The PDK used here is IHP SG13G2 with a modified .lib file: the timing, capacitance and power values were changed, while the .lef, .gds and wire RC files are unchanged. All results below are for the modified .lib, and differ from what the original PDK gives.

===== config.mk =====
export PLATFORM = ihp-sg13g2
export DESIGN_NAME = dmem_arbiter_flat
export DESIGN_NICKNAME = d
export VERILOG_FILES = /design/src/rtl/soc_pkg.sv /design/src/rtl/dmem_arbiter_if.sv /design/src/rtl/dmem_arbiter.sv /design/src/flat_wrapper.sv
export SDC_FILE = /design/constraint.sdc
export NUM_CORES = 1
export LEC_CHECK = 0
export BUFFER_PORTS_ARGS = -buffer_cell sg13g2_buf_2
export CAP_MARGIN = 30
export CORE_AREA = 22 22 149 152
export DETAILED_ROUTE_END_ITERATION = 16
export DIE_AREA = 0 0 171 174
export LIB_FILES = /design/modified/sg13g2_stdcell_typ_1p20V_25C.lib
export PLACE_DENSITY = 0.89
export SLEW_MARGIN = 20
export SYNTH_ARGS = -nofsm -noshare
export SYNTH_HDL_FRONTEND = slang
export SYNTH_SLANG_ARGS = --single-unit

===== constraint.sdc =====
create_clock -name clk -period 2.2 [get_ports clk]
set_input_delay 0.22 -clock clk [delete_from_list [all_inputs] [get_ports clk]]
set_output_delay 0.22 -clock clk [all_outputs]
set_load 0.01 [all_outputs]

===== src/rtl/soc_pkg.sv =====
// rtl/soc_pkg.sv - shared types and constants for the data-memory arbiter
package soc_pkg;

  localparam int DMEM_DW = 32;

  typedef enum logic [0:0] {
    S_CORE,
    S_DBG_BURST
  } arb_state_t;

  typedef enum logic [1:0] {
    NONE,
    CORE,
    DBG
  } rd_owner_t;

endpackage


===== src/rtl/dmem_arbiter_if.sv =====
// rtl/dmem_arbiter_if.sv - core, debug and dmem signal bundle for dmem_arbiter
interface dmem_arbiter_if #(
  parameter int AW = 10
);
  import soc_pkg::*;

  logic               core_req;
  logic               core_we;
  logic [AW-1:0]      core_addr;
  logic [DMEM_DW-1:0] core_wdata;
  logic [3:0]         core_wmask;
  logic               core_gnt;
  logic               core_rvalid;
  logic [DMEM_DW-1:0] core_rdata;
  logic               core_stall;

  logic               dbg_req;
  logic               dbg_we;
  logic [AW-1:0]      dbg_addr;
  logic [DMEM_DW-1:0] dbg_wdata;
  logic [3:0]         dbg_wmask;
  logic               dbg_last;
  logic               dbg_gnt;
  logic               dbg_rvalid;
  logic [DMEM_DW-1:0] dbg_rdata;

  logic               mem_en;
  logic               mem_we;
  logic [AW-1:0]      mem_addr;
  logic [DMEM_DW-1:0] mem_wdata;
  logic [3:0]         mem_wmask;
  logic [DMEM_DW-1:0] mem_rdata;

  // Arbiter side
  modport slave (
    input  core_req, core_we, core_addr, core_wdata, core_wmask,
    output core_gnt, core_rvalid, core_rdata, core_stall,
    input  dbg_req, dbg_we, dbg_addr, dbg_wdata, dbg_wmask, dbg_last,
    output dbg_gnt, dbg_rvalid, dbg_rdata,
    output mem_en, mem_we, mem_addr, mem_wdata, mem_wmask,
    input  mem_rdata
  );

  // Requester / memory side
  modport master (
    output core_req, core_we, core_addr, core_wdata, core_wmask,
    input  core_gnt, core_rvalid, core_rdata, core_stall,
    output dbg_req, dbg_we, dbg_addr, dbg_wdata, dbg_wmask, dbg_last,
    input  dbg_gnt, dbg_rvalid, dbg_rdata,
    input  mem_en, mem_we, mem_addr, mem_wdata, mem_wmask,
    output mem_rdata
  );

endinterface


===== src/rtl/dmem_arbiter.sv =====
// rtl/dmem_arbiter.sv - core/debug arbiter for single-port dmem; DMEM_ARB_STATS_EN adds grant/conflict counters
module dmem_arbiter
  import soc_pkg::*;
#(
  parameter int AW           = 10,
  parameter int STARVE_LIMIT = 4,
  parameter int MAX_BURST    = 8
) (
  input  logic          clk,
  input  logic          reset,
  dmem_arbiter_if.slave bus
`ifdef DMEM_ARB_STATS_EN
  ,
  output logic [31:0]   core_grant_cnt,
  output logic [31:0]   dbg_grant_cnt,
  output logic [31:0]   conflict_cnt
`endif
);

  localparam int SW = $clog2(STARVE_LIMIT + 1);
  localparam int BW = $clog2(MAX_BURST + 1);
  localparam logic [SW-1:0] STARVE_MAX = SW'(STARVE_LIMIT);
  localparam logic [BW-1:0] BEAT_MAX   = BW'(MAX_BURST);

  arb_state_t         state, state_nxt;
  rd_owner_t          rd_owner, rd_owner_nxt;
  logic [SW-1:0]      starve_cnt, starve_nxt;
  logic [BW-1:0]      beat_cnt, beat_nxt;
  logic               core_gnt, dbg_gnt;
  logic [AW-1:0]      mem_addr_c;
  logic [DMEM_DW-1:0] core_rdata_q, dbg_rdata_q;

  // Grant selection, burst/starvation bookkeeping; nothing is granted while reset is asserted
  always_comb begin
    core_gnt     = 1'b0;
    dbg_gnt      = 1'b0;
    state_nxt    = state;
    starve_nxt   = starve_cnt;
    beat_nxt     = beat_cnt;
    rd_owner_nxt = NONE;
    if (reset) begin
      case (state)
        S_CORE: begin
          if (bus.dbg_req && (!bus.core_req || starve_cnt == STARVE_MAX)) dbg_gnt = 1'b1;
          else core_gnt = bus.core_req;
        end
        default: begin
          // Core only breaks into a burst at the beat cap or once dbg stops asking
          if (bus.core_req && (beat_cnt == BEAT_MAX || !bus.dbg_req)) core_gnt = 1'b1;
          else dbg_gnt = bus.dbg_req;
        end
      endcase

      if (dbg_gnt) begin
        if (bus.dbg_last) begin
          state_nxt = S_CORE;
          beat_nxt  = '0;
        end else begin
          state_nxt = S_DBG_BURST;
          beat_nxt  = (beat_cnt == BEAT_MAX) ? beat_cnt : beat_cnt + 1'b1;
        end
      end else if (state == S_DBG_BURST) begin
        state_nxt = S_CORE;
        beat_nxt  = '0;
      end

      if (dbg_gnt || !bus.dbg_req) starve_nxt = '0;
      else if (core_gnt && starve_cnt != STARVE_MAX) starve_nxt = starve_cnt + 1'b1;

      if (core_gnt && !bus.core_we) rd_owner_nxt = CORE;
      else if (dbg_gnt && !bus.dbg_we) rd_owner_nxt = DBG;
    end
  end

  // Memory port mux: driven from whichever requester holds the grant, zero otherwise
  always_comb begin
    bus.mem_we    = 1'b0;
    mem_addr_c    = '0;
    bus.mem_wdata = '0;
    bus.mem_wmask = '0;
    if (core_gnt) begin
      bus.mem_we    = bus.core_we;
      mem_addr_c    = bus.core_addr;
      bus.mem_wdata = bus.core_wdata;
      bus.mem_wmask = bus.core_wmask;
    end else if (dbg_gnt) begin
      bus.mem_we    = bus.dbg_we;
      mem_addr_c    = bus.dbg_addr;
      bus.mem_wdata = bus.dbg_wdata;
      bus.mem_wmask = bus.dbg_wmask;
    end
  end

  assign bus.mem_addr    = mem_addr_c;
  assign bus.mem_en      = core_gnt | dbg_gnt;
  assign bus.core_gnt    = core_gnt;
  assign bus.dbg_gnt     = dbg_gnt;
  assign bus.core_stall  = reset & bus.core_req & ~core_gnt;
  assign bus.core_rvalid = (rd_owner == CORE);
  assign bus.dbg_rvalid  = (rd_owner == DBG);
  assign bus.core_rdata  = (rd_owner == CORE) ? bus.mem_rdata : core_rdata_q;
  assign bus.dbg_rdata   = (rd_owner == DBG)  ? bus.mem_rdata : dbg_rdata_q;

  // State, counters, read owner and held read data
  always_ff @(posedge clk or negedge reset) begin
    if (!reset) begin
      state        <= S_CORE;
      starve_cnt   <= '0;
      beat_cnt     <= '0;
      rd_owner     <= NONE;
      core_rdata_q <= '0;
      dbg_rdata_q  <= '0;
    end else begin
      state      <= state_nxt;
      starve_cnt <= starve_nxt;
      beat_cnt   <= beat_nxt;
      rd_owner   <= rd_owner_nxt;
      if (rd_owner == CORE) core_rdata_q <= bus.mem_rdata;
      if (rd_owner == DBG)  dbg_rdata_q  <= bus.mem_rdata;
    end
  end

`ifdef DMEM_ARB_STATS_EN
  // Free-running wrap-around grant and conflict counters
  always_ff @(posedge clk or negedge reset) begin
    if (!reset) begin
      core_grant_cnt <= '0;
      dbg_grant_cnt  <= '0;
      conflict_cnt   <= '0;
    end else begin
      if (core_gnt) core_grant_cnt <= core_grant_cnt + 32'd1;
      if (dbg_gnt)  dbg_grant_cnt  <= dbg_grant_cnt + 32'd1;
      if (bus.core_req && bus.dbg_req) conflict_cnt <= conflict_cnt + 32'd1;
    end
  end
`endif

endmodule


===== src/flat_wrapper.sv =====
// flat-port wrapper written by rule: the top's interface ports become plain ports
module dmem_arbiter_flat import soc_pkg::*;
#(
  parameter int AW           = 10,
  parameter int STARVE_LIMIT = 4,
  parameter int MAX_BURST    = 8
)
  (clk, reset, bus_core_req, bus_core_we, bus_core_addr, bus_core_wdata, bus_core_wmask, bus_core_gnt, bus_core_rvalid, bus_core_rdata, bus_core_stall, bus_dbg_req, bus_dbg_we, bus_dbg_addr, bus_dbg_wdata, bus_dbg_wmask, bus_dbg_last, bus_dbg_gnt, bus_dbg_rvalid, bus_dbg_rdata, bus_mem_en, bus_mem_we, bus_mem_addr, bus_mem_wdata, bus_mem_wmask, bus_mem_rdata);
  dmem_arbiter_if #(.AW(AW)) bus_i ();
  input  logic clk;
  input  logic reset;
  input wire logic [$bits(bus_i.core_req)-1:0] bus_core_req;
  input wire logic [$bits(bus_i.core_we)-1:0] bus_core_we;
  input wire logic [$bits(bus_i.core_addr)-1:0] bus_core_addr;
  input wire logic [$bits(bus_i.core_wdata)-1:0] bus_core_wdata;
  input wire logic [$bits(bus_i.core_wmask)-1:0] bus_core_wmask;
  output wire logic [$bits(bus_i.core_gnt)-1:0] bus_core_gnt;
  output wire logic [$bits(bus_i.core_rvalid)-1:0] bus_core_rvalid;
  output wire logic [$bits(bus_i.core_rdata)-1:0] bus_core_rdata;
  output wire logic [$bits(bus_i.core_stall)-1:0] bus_core_stall;
  input wire logic [$bits(bus_i.dbg_req)-1:0] bus_dbg_req;
  input wire logic [$bits(bus_i.dbg_we)-1:0] bus_dbg_we;
  input wire logic [$bits(bus_i.dbg_addr)-1:0] bus_dbg_addr;
  input wire logic [$bits(bus_i.dbg_wdata)-1:0] bus_dbg_wdata;
  input wire logic [$bits(bus_i.dbg_wmask)-1:0] bus_dbg_wmask;
  input wire logic [$bits(bus_i.dbg_last)-1:0] bus_dbg_last;
  output wire logic [$bits(bus_i.dbg_gnt)-1:0] bus_dbg_gnt;
  output wire logic [$bits(bus_i.dbg_rvalid)-1:0] bus_dbg_rvalid;
  output wire logic [$bits(bus_i.dbg_rdata)-1:0] bus_dbg_rdata;
  output wire logic [$bits(bus_i.mem_en)-1:0] bus_mem_en;
  output wire logic [$bits(bus_i.mem_we)-1:0] bus_mem_we;
  output wire logic [$bits(bus_i.mem_addr)-1:0] bus_mem_addr;
  output wire logic [$bits(bus_i.mem_wdata)-1:0] bus_mem_wdata;
  output wire logic [$bits(bus_i.mem_wmask)-1:0] bus_mem_wmask;
  input wire logic [$bits(bus_i.mem_rdata)-1:0] bus_mem_rdata;
  assign bus_i.core_req = bus_core_req;
  assign bus_i.core_we = bus_core_we;
  assign bus_i.core_addr = bus_core_addr;
  assign bus_i.core_wdata = bus_core_wdata;
  assign bus_i.core_wmask = bus_core_wmask;
  assign bus_core_gnt = bus_i.core_gnt;
  assign bus_core_rvalid = bus_i.core_rvalid;
  assign bus_core_rdata = bus_i.core_rdata;
  assign bus_core_stall = bus_i.core_stall;
  assign bus_i.dbg_req = bus_dbg_req;
  assign bus_i.dbg_we = bus_dbg_we;
  assign bus_i.dbg_addr = bus_dbg_addr;
  assign bus_i.dbg_wdata = bus_dbg_wdata;
  assign bus_i.dbg_wmask = bus_dbg_wmask;
  assign bus_i.dbg_last = bus_dbg_last;
  assign bus_dbg_gnt = bus_i.dbg_gnt;
  assign bus_dbg_rvalid = bus_i.dbg_rvalid;
  assign bus_dbg_rdata = bus_i.dbg_rdata;
  assign bus_mem_en = bus_i.mem_en;
  assign bus_mem_we = bus_i.mem_we;
  assign bus_mem_addr = bus_i.mem_addr;
  assign bus_mem_wdata = bus_i.mem_wdata;
  assign bus_mem_wmask = bus_i.mem_wmask;
  assign bus_i.mem_rdata = bus_mem_rdata;
  dmem_arbiter #(.AW(AW), .STARVE_LIMIT(STARVE_LIMIT), .MAX_BURST(MAX_BURST)) u_core (.clk(clk), .reset(reset), .bus(bus_i));
endmodule

===== ihp-sg13g2_excerpts/config.mk =====
# From ihp-sg13g2/config.mk (excerpt)
# The design's config.mk overrides what is set with ?=.
export DONT_USE_CELLS += \
sg13g2_lgcp_1 \
sg13g2_sighold \
sg13g2_slgcp_1 \
sg13g2_dfrbp_2
export CORE_MARGIN ?= 17.5
export PLACE_DENSITY ?= 0.65
export MIN_ROUTING_LAYER    ?= Metal2
export MAX_ROUTING_LAYER    ?= Metal5

===== ihp-sg13g2_excerpts/tech.lef =====
# From ihp-sg13g2/lef/sg13g2_tech.lef (excerpt)
LAYER Metal2
  TYPE ROUTING ;
  DIRECTION VERTICAL ;
  PITCH 0.48 ;
  WIDTH 0.20 ;
END Metal2
LAYER Metal3
  TYPE ROUTING ;
  DIRECTION HORIZONTAL ;
  PITCH 0.42 ;
  WIDTH 0.20 ;
END Metal3
LAYER Metal4
  TYPE ROUTING ;
  DIRECTION VERTICAL ;
  PITCH 0.48 ;
  WIDTH 0.20 ;
END Metal4
LAYER Metal5
  TYPE ROUTING ;
  DIRECTION HORIZONTAL ;
  PITCH 0.42 ;
  WIDTH 0.20 ;
END Metal5
# From ihp-sg13g2/lef/sg13g2_stdcell.lef (excerpt)
SITE CoreSite
  CLASS CORE ;
  SIZE 0.48 BY 3.78 ;
END CoreSite

===== ihp-sg13g2_excerpts/setRC.tcl =====
# From ihp-sg13g2/setRC.tcl (excerpt)
# Resistance in kohm and capacitance in pF, per um of wire. Final timing uses extracted values instead.
set_layer_rc -layer Metal2 -resistance 2.53519E-03 -capacitance 1.69121E-04
set_layer_rc -layer Metal3 -resistance 1.54329E-03 -capacitance 1.82832E-04
set_layer_rc -layer Metal4 -resistance 6.31424E-04 -capacitance 1.66454E-04
set_layer_rc -layer Metal5 -resistance 6.84051E-04 -capacitance 8.57431E-05
set_wire_rc -signal -resistance 2.07259E-03 -capacitance 1.73072E-04
set_wire_rc -clock -resistance 2.48603E-03 -capacitance 1.44812E-04

===== ihp-sg13g2_excerpts/modified/cells.lib =====
/* Modified .lib (not the original IHP SG13G2 values) */
/* Excerpt of the modified library that the flow read. It holds, for a selection of cell families,
   the type with the most instances after synthesis (run 1). Some cells of the worst setup path
   after synthesis (run 1) are included. Delay tables are given for some arcs of that path, cut to
   the rows and columns near its slews and loads. Of an arc's conditions, only those that set its
   delay on the path are kept. Further tables are examples, with their first few index points only.
   Other cells, attributes and tables are omitted. */
/* /design/modified/sg13g2_stdcell_typ_1p20V_25C.lib (modified) */
library (sg13g2_stdcell_typ_1p20V_25C) {
  delay_model : table_lookup;
  capacitive_load_unit (1,pf);
  leakage_power_unit : "1pW";
  time_unit : "1ns";
  voltage_unit : "1V";
  nom_voltage : 1.2;
  power_lut_template (POWER_7x7ds1) {
    variable_1 : input_transition_time;
    variable_2 : total_output_net_capacitance;
  }
  lu_table_template (TIMING_DELAY_7x7ds1) {
    variable_1 : input_net_transition;
    variable_2 : total_output_net_capacitance;
  }
  power_lut_template (passive_POWER_7x1ds1) {
    variable_1 : input_transition_time;
  }
  cell (sg13g2_a21o_1) {
    area : 12.7008;
    cell_leakage_power : 319.758;
    pin (X) {
      direction : "output";
      function : "((A1*A2)+B1)";
      timing () {
        related_pin : "A1";
        timing_sense : positive_unate;
        timing_type : combinational;
        cell_rise (TIMING_DELAY_7x7ds1) {
          index_1 ("0.0186, 0.0966");
          index_2 ("0.001, 0.0234");
          values ( \
            "0.0629996, 0.118139", \
            "0.0909815, 0.146218" \
          );
        }
      }
    }
    pin (A1) {
      direction : "input";
      capacitance : 0.00184795;
    }
    pin (A2) {
      direction : "input";
      capacitance : 0.00190899;
    }
    pin (B1) {
      direction : "input";
      capacitance : 0.00178951;
    }
  }
  cell (sg13g2_and2_1) {
    area : 9.072;
    cell_leakage_power : 233.937;
    pin (X) {
      direction : "output";
      function : "(A*B)";
      timing () {
        related_pin : "A";
        timing_sense : positive_unate;
        timing_type : combinational;
        cell_rise (TIMING_DELAY_7x7ds1) {
          index_1 ("0.0186, 0.0966");
          index_2 ("0.001, 0.0234");
          values ( \
            "0.0908276, 0.185062", \
            "0.134927, 0.230496" \
          );
        }
      }
    }
    pin (A) {
      direction : "input";
      capacitance : 0.00231373;
    }
    pin (B) {
      direction : "input";
      capacitance : 0.00230787;
    }
  }
  cell (sg13g2_buf_1) {
    area : 7.2576;
    cell_leakage_power : 135.69;
    pin (X) {
      direction : "output";
      function : "A";
    }
    pin (A) {
      direction : "input";
      capacitance : 0.00181071;
    }
  }
  cell (sg13g2_buf_2) {
    area : 9.072;
    pin (X) {
      direction : "output";
      function : "A";
      timing () {
        related_pin : "A";
        timing_sense : positive_unate;
        timing_type : combinational;
        cell_rise (TIMING_DELAY_7x7ds1) {
          index_1 ("0.0186, 0.0966");
          index_2 ("0.001, 0.0468");
          values ( \
            "0.0728888, 0.164063", \
            "0.121561, 0.21414" \
          );
        }
      }
    }
    pin (A) {
      direction : "input";
      capacitance : 0.00209541;
    }
  }
  cell (sg13g2_buf_8) {
    area : 23.5872;
    pin (X) {
      direction : "output";
      function : "A";
      timing () {
        related_pin : "A";
        timing_sense : positive_unate;
        timing_type : combinational;
        cell_rise (TIMING_DELAY_7x7ds1) {
          index_1 ("0.0186, 0.0966, 0.174, 0.3294");
          index_2 ("0.001, 0.1872");
          values ( \
            "0.0726315, 0.167324", \
            "0.121782, 0.218004", \
            "0.153759, 0.252533", \
            "0.199997, 0.304573" \
          );
        }
      }
    }
    pin (A) {
      direction : "input";
      capacitance : 0.00685262;
    }
  }
  cell (sg13g2_dfrbpq_1) {
    area : 48.9888;
    cell_leakage_power : 602.409;
    pin (Q) {
      direction : "output";
      function : "IQ";
      timing () {
        related_pin : "CLK";
        timing_sense : non_unate;
        timing_type : rising_edge;
        cell_rise (TIMING_DELAY_7x7ds1) {
          index_1 ("0.0186, 0.0966");
          index_2 ("0.001, 0.0234");
          values ( \
            "0.117234, 0.166167", \
            "0.145412, 0.194776" \
          );
        }
      }
    }
    pin (CLK) {
      direction : "input";
      capacitance : 0.00204956;
      internal_power () {
        rise_power (passive_POWER_7x1ds1) {
          index_1 ("0.0186, 0.0966, 0.174");
          values ( \
            "0.0173435, 0.016737, 0.0167784" \
          );
        }
      }
    }
    pin (D) {
      direction : "input";
      capacitance : 0.00105052;
    }
    pin (RESET_B) {
      direction : "input";
      capacitance : 0.00376413;
    }
    ff (IQ,IQN) {
      clear : "RESET_B'";
      clocked_on : "CLK";
      next_state : "D";
    }
  }
  cell (sg13g2_inv_1) {
    area : 5.4432;
    cell_leakage_power : 69.3035;
    pin (Y) {
      direction : "output";
      function : "!(A)";
    }
    pin (A) {
      direction : "input";
      capacitance : 0.00197854;
    }
  }
  cell (sg13g2_inv_2) {
    area : 7.2576;
    pin (Y) {
      direction : "output";
      function : "!(A)";
      timing () {
        related_pin : "A";
        timing_sense : negative_unate;
        timing_type : combinational;
        cell_fall (TIMING_DELAY_7x7ds1) {
          index_1 ("0.0186, 0.0966");
          index_2 ("0.001, 0.0468");
          values ( \
            "0.018687, 0.0774003", \
            "0.0369555, 0.126629" \
          );
        }
      }
    }
    pin (A) {
      direction : "input";
      capacitance : 0.00391567;
    }
  }
  cell (sg13g2_mux2_1) {
    area : 18.144;
    cell_leakage_power : 396.606;
    pin (X) {
      direction : "output";
      function : "(!S*A0)+(S*A1)";
      timing () {
        related_pin : "A0";
        timing_sense : positive_unate;
        timing_type : combinational;
        cell_rise (TIMING_DELAY_7x7ds1) {
          index_1 ("0.0186, 0.0966, 0.174");
          index_2 ("0.001, 0.0234, 0.039");
          values ( \
            "0.0567666, 0.107509, 0.139404", \
            "0.0822841, 0.133266, 0.16523", \
            "0.0996486, 0.151272, 0.183339" \
          );
        }
      }
      internal_power () {
        related_pin : "S";
        rise_power (POWER_7x7ds1) {
          index_1 ("0.0186, 0.0966");
          index_2 ("0.001, 0.0234");
          values ( \
            "0.0121629, 0.0126729", \
            "0.0120405, 0.0125246" \
          );
        }
      }
    }
    pin (A0) {
      direction : "input";
      capacitance : 0.00214102;
    }
    pin (A1) {
      direction : "input";
      capacitance : 0.00222115;
    }
    pin (S) {
      direction : "input";
      capacitance : 0.00388874;
    }
  }
  cell (sg13g2_nand3_1) {
    area : 9.072;
    cell_leakage_power : 105.494;
    pin (Y) {
      direction : "output";
      function : "!(A*B*C)";
      timing () {
        related_pin : "B";
        timing_sense : negative_unate;
        timing_type : combinational;
        cell_fall (TIMING_DELAY_7x7ds1) {
          index_1 ("0.0186, 0.0966");
          index_2 ("0.001, 0.0234, 0.039");
          values ( \
            "0.0639778, 0.226372, 0.337973", \
            "0.0951611, 0.267678, 0.379842" \
          );
        }
      }
    }
    pin (A) {
      direction : "input";
      capacitance : 0.002563;
    }
    pin (B) {
      direction : "input";
      capacitance : 0.00267845;
    }
    pin (C) {
      direction : "input";
      capacitance : 0.00265146;
    }
  }
  cell (sg13g2_nor2_1) {
    area : 7.2576;
    cell_leakage_power : 142.628;
    pin (Y) {
      direction : "output";
      function : "!(A+B)";
    }
    pin (A) {
      direction : "input";
      capacitance : 0.00301027;
    }
    pin (B) {
      direction : "input";
      capacitance : 0.00288987;
    }
  }
  cell (sg13g2_nor2_2) {
    area : 10.8864;
    pin (Y) {
      direction : "output";
      function : "!(A+B)";
      timing () {
        related_pin : "B";
        timing_sense : negative_unate;
        timing_type : combinational;
        cell_rise (TIMING_DELAY_7x7ds1) {
          index_1 ("0.0186, 0.0966");
          index_2 ("0.001, 0.0234, 0.039");
          values ( \
            "0.03572, 0.114215, 0.166721", \
            "0.0593226, 0.153228, 0.206914" \
          );
        }
      }
    }
    pin (A) {
      direction : "input";
      capacitance : 0.00574529;
    }
    pin (B) {
      direction : "input";
      capacitance : 0.00554828;
    }
  }
  cell (sg13g2_o21ai_1) {
    area : 9.072;
    cell_leakage_power : 178.562;
    pin (Y) {
      direction : "output";
      function : "!((A1+A2)*B1)";
      timing () {
        related_pin : "B1";
        timing_sense : negative_unate;
        timing_type : combinational;
        when : "(!A1 * A2)";
        cell_rise (TIMING_DELAY_7x7ds1) {
          index_1 ("0.0186, 0.0966");
          index_2 ("0.001, 0.0234");
          values ( \
            "0.0311914, 0.123597", \
            "0.0594905, 0.175235" \
          );
        }
      }
      internal_power () {
        related_pin : "B1";
        rise_power (POWER_7x7ds1) {
          index_1 ("0.0186, 0.0966, 0.174");
          index_2 ("0.001, 0.0234, 0.039");
          values ( \
            "0.00315884, 0.00411675, 0.00410253", \
            "0.00287277, 0.00367651, 0.00374919", \
            "0.00314934, 0.00340669, 0.00366102" \
          );
        }
      }
    }
    pin (A1) {
      direction : "input";
      capacitance : 0.00316926;
    }
    pin (A2) {
      direction : "input";
      capacitance : 0.00314016;
    }
    pin (B1) {
      direction : "input";
      capacitance : 0.00301705;
    }
  }
  cell (sg13g2_or4_2) {
    area : 16.3296;
    cell_leakage_power : 295.948;
    pin (X) {
      direction : "output";
      function : "(A+B+C+D)";
      timing () {
        related_pin : "A";
        timing_sense : positive_unate;
        timing_type : combinational;
        cell_rise (TIMING_DELAY_7x7ds1) {
          index_1 ("0.0186, 0.0966");
          index_2 ("0.001, 0.0468");
          values ( \
            "0.105692, 0.208538", \
            "0.167415, 0.270601" \
          );
        }
      }
    }
    pin (A) {
      direction : "input";
      capacitance : 0.00243952;
    }
    pin (B) {
      direction : "input";
      capacitance : 0.00237037;
    }
    pin (C) {
      direction : "input";
      capacitance : 0.00234032;
    }
    pin (D) {
      direction : "input";
      capacitance : 0.00225916;
    }
  }
}

Results with the modified .lib:
==> Cells and area after synthesis (run 1), for the excerpt's cell types <==
{ "synth_cell_usage": {"columns": ["cell_type", "count", "area_um2"], "rows": [
  ["dfrbpq_1", 74, 3625.2],
  ["mux2_1", 65, 1179.4],
  ["inv_1", 56, 304.8],
  ["o21ai_1", 52, 471.7],
  ["nand3_1", 51, 462.7],
  ["buf_1", 11, 79.8],
  ["buf_8", 10, 235.9],
  ["a21o_1", 8, 101.6],
  ["nor2_1", 6, 43.5],
  ["nor2_2", 2, 21.8],
  ["and2_1", 2, 18.1],
  ["or4_2", 1, 16.3],
  ["buf_2", 1, 9.1],
  ["inv_2", 1, 7.3],
  ["types not in the excerpt (14)", 39, 502.6],
  ["total", 379, 7079.8]
]} }

==> Cell delays on the worst setup path before layout (run 1) <==
OpenSTA, ideal clock, no wires.
{ "synth_launch": {"path_type": "input to output", "port_arrival_ns": 0.2200} }
{ "synth_arcs": {"columns": ["cell_type", "pins", "edge_in_out", "input_slew_ns", "fanout", "load_pF", "cell_delay_ns", "out_arrival_ns"], "rows": [
  ["buf_8", "A->X", "rise->rise", 0.0000, 7, 0.0226, 0.0719, 0.2919],
  ["inv_2", "A->Y", "rise->fall", 0.0311, 8, 0.0255, 0.0557, 0.3475],
  ["nor2_2", "B->Y", "fall->rise", 0.0495, 3, 0.0058, 0.0632, 0.4107],
  ["buf_2", "A->X", "rise->rise", 0.0545, 10, 0.0360, 0.1654, 0.5761],
  ["buf_8", "A->X", "rise->rise", 0.1086, 10, 0.0277, 0.1406, 0.7167],
  ["nand3_1", "B->Y", "rise->fall", 0.0407, 1, 0.0029, 0.0871, 0.8038],
  ["o21ai_1", "B1->Y", "fall->rise", 0.0618, 1, 0.0100, 0.0892, 0.8930]
]} }
{ "synth_path_end": {"arrival_ns": 0.8930, "required_time_ns": 1.9800, "path_slack_ns": 1.0870} }

Results with the modified .lib:
==> summary by stage, run 1 <==
Power
The power consumption is 5640 uW. For this design the ratio of total power to cell area is 554 nW/um^2. The static leakage is 0.559 uW. The maximum VDD drop is 0.00822 V.

STA
Measured against its own limit, the worst slew margin works out to 88.7%. The number of max-fanout violations in the final report is 1. The total setup violations reported at the end of the flow is 0. Static timing analysis puts the maximum clock frequency at 491 MHz. The portion of the clock cycle consumed by the worst path in the final layout is 92.6%. The maximum clock skew at final layout is 0.00317 ns. The number of pins with negative max-slew slack in the final report is 0.

The smallest clock period supported by the final layout is computed as 2.04 ns. The hold violation total from the final report came to 0. The slew of the pin with the lowest slew margin is 0.284 ns. Setup repair after global routing left no endpoint under its margin. Summed over all failing endpoints, the final setup total negative slack is 0 ns.

Floorplanning
For this design the top-level I/O count stands at 248. The floorplan step set the die height to 174 microns. The site row count is 34. The die covers 29,800 sq um.

Once the floorplan was initialized, standard cells occupied 43.5% of the core. During tapcell insertion the tool placed 0 well taps. The floorplan step defined a core boundary enclosing 16,300 sq um. The floorplan die width is 171 microns.

Placement
The cell count after placement is 647. In this run the tool buffered the top-level ports with 247 buffer cells. The routability congestion estimate is 0.684. After legalization and detailed placement, the total HPWL measured 17,300 microns.

Route
The DRC marker count from the first detailed-route iteration is 214. Dividing the detail-routed via count by the number of cells gives 5.54. For this run, design rule violations remaining after detail routing come to 0. Once detail routing completed, the nets flagged for antenna violations numbered 0. The vias after detailed routing is 3,900. The number of detailed-route iterations in the first pass is 4. Wires add up to 21,600 microns. After detailed routing, the average wire length per cell comes to 30.7 microns.

Clock tree
The clock sink total is 74. The H-tree depth is 4. The CTS clock-pin slew for the worst setup and hold paths is 0.04 ns.

The clock tree from TritonCTS is built. In this run the deepest clock path goes through 2 buffers. The clock reaches the later pin of the worst-skew pair after 0.40 ns. The root buffer selected by CTS is buf_4. The number of clock buffers added by TritonCTS is 17.

Logic synthesis
The cell area that synthesis handed to floorplanning was 7080 sq um. Synthesis instantiated 28 different standard cells from the library. When the netlist entered floorplanning its net count stood at 510.

The total number of yosys warnings is 1. The flop and latch count out of synthesis is 74. The sequential cell area fraction in the yosys report is 51.2%. In the synthesized netlist, the number of instances is 379. The average cell area after synthesis is 18.7 sq um.

Setup path
The data required time of the worst path is 1.98 ns. The setup path with the least slack is of type reg2out. The endpoint type of the worst setup path is an output pin. The maximum fanout along the worst path is 8.

For the worst flop-to-flop path, the logic depth is 7. Tracing the worst setup path back leads to its startpoint at u_core.starve_cnt[2]. The capturing point of the worst reg2reg path is u_core.rd_owner[0].

Setup slack on the worst reg-to-reg path comes out at 0.85 ns. At the worst endpoint, the arrival time is 1.82 ns. The worst register-to-register path begins at u_core.beat_cnt[3].

The worst setup path is launched from a flip-flop.

Global routing
The all-layer global routing usage is 9.57%. The first global-routing pass estimated 31,300 microns of wire. The via count of the first global-routing pass is 4,027. The number of antenna violations at the first check in global routing came to 0. The total overflow left after global routing is 0. The largest net degree at the start of global routing is 17.

Layout
In the final layout, the share of cells above drive strength 1 is 40.2%. The library cells used most frequently in the layout, excluding fill and tap cells, are buf_2, dfrbpq_1, mux2_1. Compared with the post-synthesis result, the final layout area differs by 43.8%. After filler insertion, the fill cell instance count of the layout stands at 773. The most common library cell in the layout ignoring fill and taps is buf_2. At the end of the flow, the number of nets in the layout was 831. After the flow finishes, the layout carries non-filler instances totaling 704. The count of inserted antenna diode cells is 0.

Worst hold path
Counting instances, the worst hold path has a depth of 2. The startpoint identified for the worst hold timing path is reset. The path class of the tightest hold or removal check is in2reg. The hold path endpoint is u_core.starve_cnt[0].

Run status
The flow ran to the end, but the final reports show violations. The final reports fail on fanout limit.

Job
The number of maximum-capacitance violations is 0.
==> power breakdown <==
group	internal, uW	total [uW]	switching [uW]
sequential	3390	3440	51.2
clock	895	1190	296
combinational	623	1000	380
total	4910	5640	727
==> area by class of cell <==
type / instances / area, sq um / share of cell area [%]
clock buffer: 23 / 446 / 4.38
inverter: 57 / 312 / 3.06
multi-input combinational: 220 / 2640 / 25.9
sequential: 74 / 3630 / 35.6
timing repair buffer: 330 / 3160 / 31.0
==> logic make-up after synthesis <==
family	Yosys count	synth area share (%)
flip-flops	74	51.2
multiplexers	66	16.9
buffers and inverters	85	11.5
AO/OA/AOI/OAI	65	8.89
AND/OR/NAND/NOR	89	11.4
==> Yosys cell counts <==
cell type	instances	area [sq um]
dfrbpq_1	74	3630
mux2_1	65	1180
inv_1	56	305
o21ai_1	52	472
nand3_1	51	463
buf_1	11	79.8
nand2_1	11	79.8
buf_8	10	236
a21o_1	8	102
nor2_1	6	43.5
a21oi_1	3	27.2
buf_16	3	136
buf_4	3	43.5
nand2b_1	3	27.2
nand4_1	3	32.7
nor4_1	3	32.7
and2_1	2	18.1
nor2_2	2	21.8
nor2b_1	2	18.1
nor2b_2	2	25.4
nor3_1	2	18.1
a21o_2	1	14.5
a221oi_1	1	14.5
buf_2	1	9.07
inv_2	1	7.26
mux2_2	1	20.0
nand3b_1	1	12.7
or4_2	1	16.3
==> per-stage QoR <==
step	cell area (sq um)	utilization, %	setup slack [ns]	hold slack [ns]
3_3_place_gp	9180	56.4	0.550	0.222
4_1_cts	10000	61.7	0.160	0.000103
6_report	10200	62.5	0.163	0.0179
5_1_grt	10200	62.5	0.00138	0.00621
3_5_place_dp	9180	56.4	0.457	0.223
2_1_floorplan	7080	-	1.09	0.222
==> flip-flops by register name, summed over array words and instances (netlist names) <==
name	flops
u_core.beat_cnt	4
u_core.dbg_rdata_q	32
u_core.state	1
u_core.core_rdata_q	32
u_core.starve_cnt	3
u_core.rd_owner	2
==> timing repair <==
item                                    CTS  global route
setup buffers                             0             0
gates resized for setup                   0             2
endpoints found under the setup margin    0             8
endpoints found under the hold margin    45            15
hold buffers                             26             8
==> worst max-delay path by stage <==
stage	to	slack (ns)	depth (start not counted)
3_3_place_gp	u_core.core_rdata_q[6]	0.55	6
6_report	bus_mem_wdata[28]	0.16	8
3_5_place_dp	u_core.core_rdata_q[6]	0.46	6
5_1_grt	bus_mem_wmask[1]	0.001	8
4_1_cts	bus_mem_wmask[1]	0.16	8
2_1_floorplan	bus_mem_addr[0]	1.09	7
==> critical path: stages (launching register included) <==
cell and delay, ns:
dfrbpq_1 0.16, nor2b_2 0.18, a21oi_1 0.09, nand2_1 0.06, nand3_1 0.13, buf_1 0.23, buf_1 0.22, o21ai_1 0.17
buf_2 0.17
==> metal layers <==
metal | track usage, % | routed length [microns] | vias to the layer above
Metal1 | - | - | 1983
Metal2 | 21.9 | 10400 | 1815
Metal3 | 16.8 | 10800 | 100
Metal4 | 0 | 417 | 2
Metal5 | 0 | 7 | -
No activity file was read; power rests on OpenSTA's default activity.
==> inputs of run 2 (changes only) <==
--- a/config.mk
+++ b/config.mk
@@ -5,13 +5,14 @@
 export SDC_FILE = /design/constraint.sdc
 export NUM_CORES = 1
 export LEC_CHECK = 0
-export BUFFER_PORTS_ARGS = -buffer_cell sg13g2_buf_2
 export CAP_MARGIN = 30
-export CORE_AREA = 22 22 149 152
+export CORE_AREA = 22 22 160 163
+export CTS_CLUSTER_SIZE = 7
 export DETAILED_ROUTE_END_ITERATION = 16
-export DIE_AREA = 0 0 171 174
+export DIE_AREA = 0 0 182 185
+export DONT_BUFFER_PORTS = 1
 export LIB_FILES = /design/modified/sg13g2_stdcell_typ_1p20V_25C.lib
-export PLACE_DENSITY = 0.89
+export PLACE_DENSITY = 0.63
 export SLEW_MARGIN = 20
 export SYNTH_ARGS = -nofsm -noshare
 export SYNTH_HDL_FRONTEND = slang
Results with the modified .lib:
==> run 2 against run 1 <==
  * The run still ends with fanout limit unresolved
  * First-iteration DRC count is 3.3% lower
  * Core utilization is 19 points lower
  * Worst hold slack worse by 0.00057 ns
  * Count of clock-buffer cells in the layout stayed put
  * Setup slack better by 0.075 ns
  * Fmax is 3.8% higher
  * Largest power group unchanged
==> summary by stage, run 2 (same netlist as run 1, synthesis figures left out) <==
Route
For this block, the initial DRC count from the detailed router was 207. The vias after detailed routing is 3,121. The final routed wire length divided by cell count is 41.5 microns.

The aggregate routed wire length is 19,300 microns. For this run, the detailed router's first-pass iteration total came to 4. The post-detailed-route via-to-cell ratio is 6.73. In the routed design, unresolved DRC markers number 0.

Once detail routing completed, the nets flagged for antenna violations numbered 0.

STA
The final worst hold slack is 0.0173 ns. The maximum clock skew at final layout is 0.0117 ns. The number of max-fanout violations in the final report was 1. The worst-case headroom to the max-slew limit is 83.4%.

The portion of the clock cycle consumed by the worst path in the final layout is 89.1%. Setup violations remaining at the end of the flow were counted as 0. The hold violation total from the final report is 0. The number of pins with negative max-slew slack in the final report is 0. Derived from the worst setup path, the maximum achievable clock frequency is 510 MHz. The slew of the pin with the lowest slew margin is 0.416 ns.

Setup repair after global routing left no endpoint under its margin. The clock period could shrink to 1.96 ns. The final sum of negative setup slack is 0 ns.

Placement
The cell count after placement is 389. The total cell area at the placement stage is 6860 sq um. Input and output buffers added on the ports amount to 0.

At the end of routability-driven placement, the weighted congestion stood at 0.701. Detailed placement finished with a half-perimeter wire length of 14,500 microns.

Global routing
The wire length of the first global-routing pass is 26,800 microns. Entering global routing, the biggest net connects 46 pins. The via count of the first global-routing pass is 3,065. The number of antenna violations at the first check in global routing was 0. The overall overflow remaining after global route is 0. Global routing used 7.46% of the available tracks across all layers.

Setup path
Measured in cells, the most critical reg-to-reg path has a length of 6. For the worst setup path, the data arrival time is 1.74 ns. Along the worst path, the maximum fanout reaches 8. For the worst setup path, the data required time is 1.98 ns. The startpoint of the worst register-to-register path is u_core.beat_cnt[3].

The class of the most critical setup path is reg2out. The endpoint type of the worst setup path is an output pin. The worst register-to-register path has a setup slack of 0.88 ns. The startpoint type of the worst setup path is a flip-flop. The endpoint identified for the worst register-to-register timing path is u_core.starve_cnt[2].

Clock tree
Buffers inserted during clock tree synthesis total 17. The post-cts hold buffer count is 34. The longest clock path from root to sink contains 2 buffers.

The clock tree synthesis step divided the H-tree into 4 levels. The number of cells upsized or downsized after cts is 0. The root buffer selected by CTS is buf_8. Clock tree synthesis found a total of 74 sinks. Buffers added to address setup during post-CTS repair amount to 0. The clock latency on the worst-skew pair is 0.36 ns. TritonCTS built the clock tree.

Clock-pin slew was measured on the worst setup and hold paths at 0.04 ns.

Layout
The fill cell total of the finished layout is 1,071. The top cell types in the final layout, fill and taps aside, are dfrbpq_1, mux2_1, inv_1. The net total in the final layout is 591. From synthesis to final layout, the design area changed by 18.5%. In the final layout, the registers with the most flip-flops are u_core.core_rdata_q: 32 flops, u_core.dbg_rdata_q: 32 flops, u_core.beat_cnt: 4 flops. The share of layout cells above drive strength 1 is 7.33%. The final core area utilization is 43.6%. The most common library cell in the layout ignoring fill and taps is dfrbpq_1.

The repair_antennas step left the layout with diodes totalling 0. The post-route standard cell area excluding fillers is 8390 sq um. Once layout is complete, the cells apart from fillers number 464.

Job
The number of maximum-capacitance violations is 0.

Floorplanning
Across the placement rows, the number of tap cells is 0. The die outline height is 185 microns. The top-level I/O count is 248.

The floorplan die width is 182 microns. The overall die area is 33,700 sq um. Row generation in the floorplan step produced 37 rows. For this configuration, the core starts out at a cell density of 36.7%.

The area of the placeable core is 19,300 sq um.

Worst hold path
The tightest min-delay check is of the in2reg type. For hold timing, the worst endpoint is u_core.dbg_rdata_q[19]. The startpoint identified for the worst hold timing path is bus_mem_rdata[19]. Along the worst hold path, the cell count comes to 1.

Run status
The flow ran to the end, but the final reports show violations. The checks that failed: fanout limit.

Power
VDD sags by at most 0.00491 V. The static leakage is 0.862 uW. The power density of the placed cells is 733 nW/um^2.
## run 2: worst max path at each step
stage | from | slack (ns) | to
after global routing | u_core.starve_cnt[2] | 0.03 | bus_mem_wdata[19]
after CTS | u_core.starve_cnt[2] | 0.21 | bus_mem_wdata[19]
after detailed placement | u_core.starve_cnt[2] | 0.60 | bus_mem_wdata[19]
final | u_core.starve_cnt[2] | 0.24 | bus_mem_wdata[19]
after global placement | u_core.starve_cnt[2] | 0.65 | bus_mem_wdata[19]
after floorplan | reset | 1.09 | bus_mem_addr[0]
## run 2: worst max-delay path: stages, from the launching register on
cell and delay [ns]:
dfrbpq_1 0.15, nor2b_2 0.17, a21oi_1 0.09, nand2_1 0.06
nand3_1 0.22, buf_2 0.22, buf_1 0.20, o21ai_1 0.28
## run 2: through the flow
stage / power (uW) / setup slack [ns]
global route: 6300 / 0.0349
finish: 6150 / 0.239
floorplan: 3900 / 1.09
CTS: 6170 / 0.210
detailed placement: 4010 / 0.598
global placement: 4000 / 0.652
## run 2: routing by layer
layer	part of all wire [%]	routed length (microns)	global-route usage, %	vias up
Metal3	54	10400	13.7	132
Metal4	3.8	726	0.191	4
Metal5	0.21	40	0	-
Metal1	-	-	-	1505
Metal2	42	8090	16.2	1480
## run 2: power by group
group | switching, uW | internal (uW)
Combinational | 317 | 305
Sequential | 47.6 | 3390
Clock | 384 | 1700
Total | 749 | 5400
## run 2: area by class of cell
cell class / count / area (sq um) / area share, %
clock buffers: 23 / 804 / 9.58
inverters: 57 / 312 / 3.72
multi-input cells: 220 / 2640 / 31.4
flip-flops and latches: 74 / 3630 / 43.2
repair buffers: 90 / 1010 / 12.1
==> inputs of run 3 (changes only) <==
--- a/config.mk
+++ b/config.mk
@@ -12,7 +12,6 @@
 export DIE_AREA = 0 0 182 185
 export DONT_BUFFER_PORTS = 1
 export LIB_FILES = /design/modified/sg13g2_stdcell_typ_1p20V_25C.lib
-export PLACE_DENSITY = 0.63
 export SLEW_MARGIN = 20
 export SYNTH_ARGS = -nofsm -noshare
 export SYNTH_HDL_FRONTEND = slang
Results with the modified .lib:
==> run 3 against run 2 <==
  * The run still ends with fanout limit unresolved
  * Via count grew 0.90%
  * Critical path depth is the same
  * Combinational power grew 0.6%
  * Core utilization barely moved
  * Clock skew is 0.0040 ns lower
  * Routed wire length grew 1.1%
  * Fmax is 1.5% lower
  * Die area did not move
  * Global-route usage down 0.25 points
  * Power is 0.11% higher
==> summary by stage, run 3 (same netlist as run 1, synthesis figures left out) <==
Global routing
The number of antenna violations at the first check in global routing is 0. Entering global routing, the biggest net connects 64 pins. The via count of the first global-routing pass was 3,063. The all-layer global routing usage is 7.21%. For this run the aggregate overflow at the end of global routing stands at 0. The first global-routing pass estimated 25,700 microns of wire.

Run status
The final reports fail on fanout limit. The flow ran to the end, but the final reports show violations.

Route
The DRC violations left is 0. The vias after detailed routing is 3,149. The top layer used by detailed routing is Metal4.

The DRC marker count from the first detailed-route iteration is 211. The routed design uses 11,000 microns of Metal3 wire. The post-detailed-route via-to-cell ratio is 6.83. After detailed routing, the total wire length is 19,500 microns. Dividing the detail-routed wire length by the instance count gives 42.2 microns. The first TritonRoute pass finished after 4 iterations.

The wire length on Metal4 is 537 microns. The number of nets with antenna violations after detailed routing is 0. The detailed router put a total of 7950 microns of wire on Metal2.

Power
Power spread over the standard cell area amounts to 734 nW/um^2. The net switching power is 754 uW. Sequential cells account for 56.0% of the total power. In this run switching power makes up 12.2% of total power.

The maximum VDD drop is 0.00539 V. The part of the total power dissipated in the clock network is 33.8%. The internal cell power is 5400 uW. Summed over all cells, the static leakage comes to 0.869 uW. The share of total power dissipated in combinational logic is 10.2%. The power consumption is 6150 uW.

Floorplanning
The overall die area is 33,700 sq um. The tapcell count is 0. The region available for standard cell placement spans 19,300 sq um. The floorplan die width is 182 microns. Pin placement for this block handled 248 I/O pins. The initial core utilization is 36.7%. The die outline height is 185 microns. The site row count is 37.

Layout
The area taken by flip-flops and latches is 3630 sq um. Summing all multi-input logic gate instances after layout gives 2640 sq um. The net total in the final layout is 588. Cells with a size suffix above 1 make up 7.16% of the layout. Relative to the synthesized area, the layout overhead comes to 18.5%. The count of inserted antenna diode cells is 0. Once layout is done, the placed cells without fillers occupy 8390 sq um. The most common library cell in the layout ignoring fill and taps is dfrbpq_1. In the final layout, the registers with the most flip-flops are u_core.core_rdata_q: 32 flops, u_core.dbg_rdata_q: 32 flops, u_core.beat_cnt: 4 flops. The fill cell total of the finished layout is 1,059.

The post-route non-filler standard cell count is 461. In the layout the commonest cells are dfrbpq_1, mux2_1, inv_1.

Worst hold path
In this run the worst hold path is classified as in2reg. In this run the most critical hold path is launched from bus_mem_rdata[17]. Counting instances, the worst hold path has a depth of 1. The hold path endpoint is u_core.core_rdata_q[17].

Setup path
Of all nets on the critical path, the largest fanout is 8. The capturing point of the worst reg2reg path is u_core.rd_owner[1]. The data required time of the worst path is 1.98 ns.

The class of the most critical setup path is reg2out. STA puts the critical path data arrival time at 1.77 ns. The critical path's slowest cell is o21ai_1. The number of cell instances on the worst register-to-register path is 7.

STA classifies the critical path startpoint as a flip-flop. The worst register-to-register path begins at u_core.starve_cnt[2]. The endpoint type of the worst setup path is an output pin. By instance count, the cell type seen most on the critical path is buf_1.

The slack of the worst reg-to-reg path is 0.89 ns. Traced cell by cell, the critical path runs through nor2b_2 > a21oi_1 > nand2_1 > nand3_1 > buf_1 > buf_1 > o21ai_1. In this design, the stage delay of the slowest critical-path cell is 0.26 ns.

Clock tree
The clock passes through at most 2 buffers. The number of clock buffers inserted by TritonCTS is 17. Counting every sink on the clock net gives 74. Buffers added to address setup during post-CTS repair amount to 0. At the later pin of the worst-skew pair, clock insertion delay measures 0.35 ns. The H-tree depth is 4. The root buffer selected by CTS is buf_8. The CTS clock-pin slew for the worst setup and hold paths is 0.04 ns. TritonCTS built the clock tree.

Placement
The total cell area at the placement stage is 6820 sq um. The routability congestion estimate is 0.687. Prior to clock tree synthesis, the placed netlist has a worst setup slack of 0.563 ns. Detailed placement finished with a half-perimeter wire length of 14,200 microns. The total of buffers placed on input and output ports is 0. After detailed placement, the design holds a cell count of 384.

STA
The maximum clock skew at final layout is 0.00776 ns. Setup repair after global routing left no endpoint under its margin. Setup violations remaining at the end of the flow were counted as 0. At the pin with the least slew margin, the transition time is 0.345 ns. The portion of the clock cycle consumed by the worst path in the final layout is 90.5%. The hold violation total from the final report is 0.

The number of max-fanout violations in the final report is 1. The peak clock frequency supported by timing is 502 MHz. The worst path setup slack after routing is 0.210 ns. The worst path needs 1.99 ns of the cycle, external delays included. Measured against its own limit, the worst slew margin works out to 86.3%. The number of pins with negative max-slew slack in the final report came to 0.

Adding up every negative setup slack in the final design gives 0 ns.

Job
Across the run, the number of max-cap violations was 0.
-- run 3: cell types whose count changed in the layout (fill, tap and decap cells not counted), sizes merged --
cell	before	now
dlygate4sd3	39	41
buf	74	69
-- run 3: worst max-delay path, delay by kind of cell (launching register included) --
kind | cells | cell delay [ns]
buffers and inverters | 2 | 0.48
AND/OR/NAND/NOR | 3 | 0.45
AO/OA/AOI/OAI | 2 | 0.35
flip-flops | 1 | 0.15
-- run 3: final cells by class --
| class | instances | share of cell area (%) |
|---|---|---|
| clock buffers | 23 | 9.58 |
| multi-input cells | 220 | 31.5 |
| repair buffers | 87 | 12.0 |
| inverters | 57 | 3.72 |
| flip-flops and latches | 74 | 43.2 |
-- run 3: worst max path at each step --
stage / startpoint / to / slack (ns) / depth (start not counted)
global route: u_core.starve_cnt[2] / bus_mem_wmask[0] / 0.05 / 7
CTS: u_core.starve_cnt[2] / bus_mem_wmask[0] / 0.18 / 7
floorplan: reset / bus_mem_addr[0] / 1.09 / 7
detailed placement: u_core.starve_cnt[2] / bus_mem_wmask[0] / 0.56 / 7
global placement: u_core.starve_cnt[2] / bus_mem_wmask[1] / 0.64 / 7
finish: u_core.starve_cnt[2] / bus_mem_wmask[1] / 0.21 / 7
-- run 3: routing by layer --
layer	GRT usage, %	vias to the layer above
Metal1	-	1502
Metal5	0	-
Metal2	14.6	1535
Metal3	14.0	112
Metal4	0.150	0
-- run 3: timing repair --
action,in CTS,in global routing
hold buffers,34,7
endpoints found under the setup margin,0,0
gates resized for setup,0,0
endpoints found under the hold margin,110,10
-- run 3: power by group through the flow --
stage          Combinational, uW  Sequential (uW)  Clock [uW]
3_5_place_dp                 535             3470           0
2_1_floorplan                450             3450           0
6_report                     626             3450        2080
4_1_cts                      612             3450        2100
3_3_place_gp                 533             3460           0
5_1_grt                      677             3460        2160
-- run 3: stage by stage --
step	util (%)	hold WS (ns)
after floorplan	-	0.222
after global placement	35.4	0.230
after detailed placement	35.4	0.231
after CTS	42.4	0.000113
after global routing	43.5	0.00271
final	43.5	0.0107
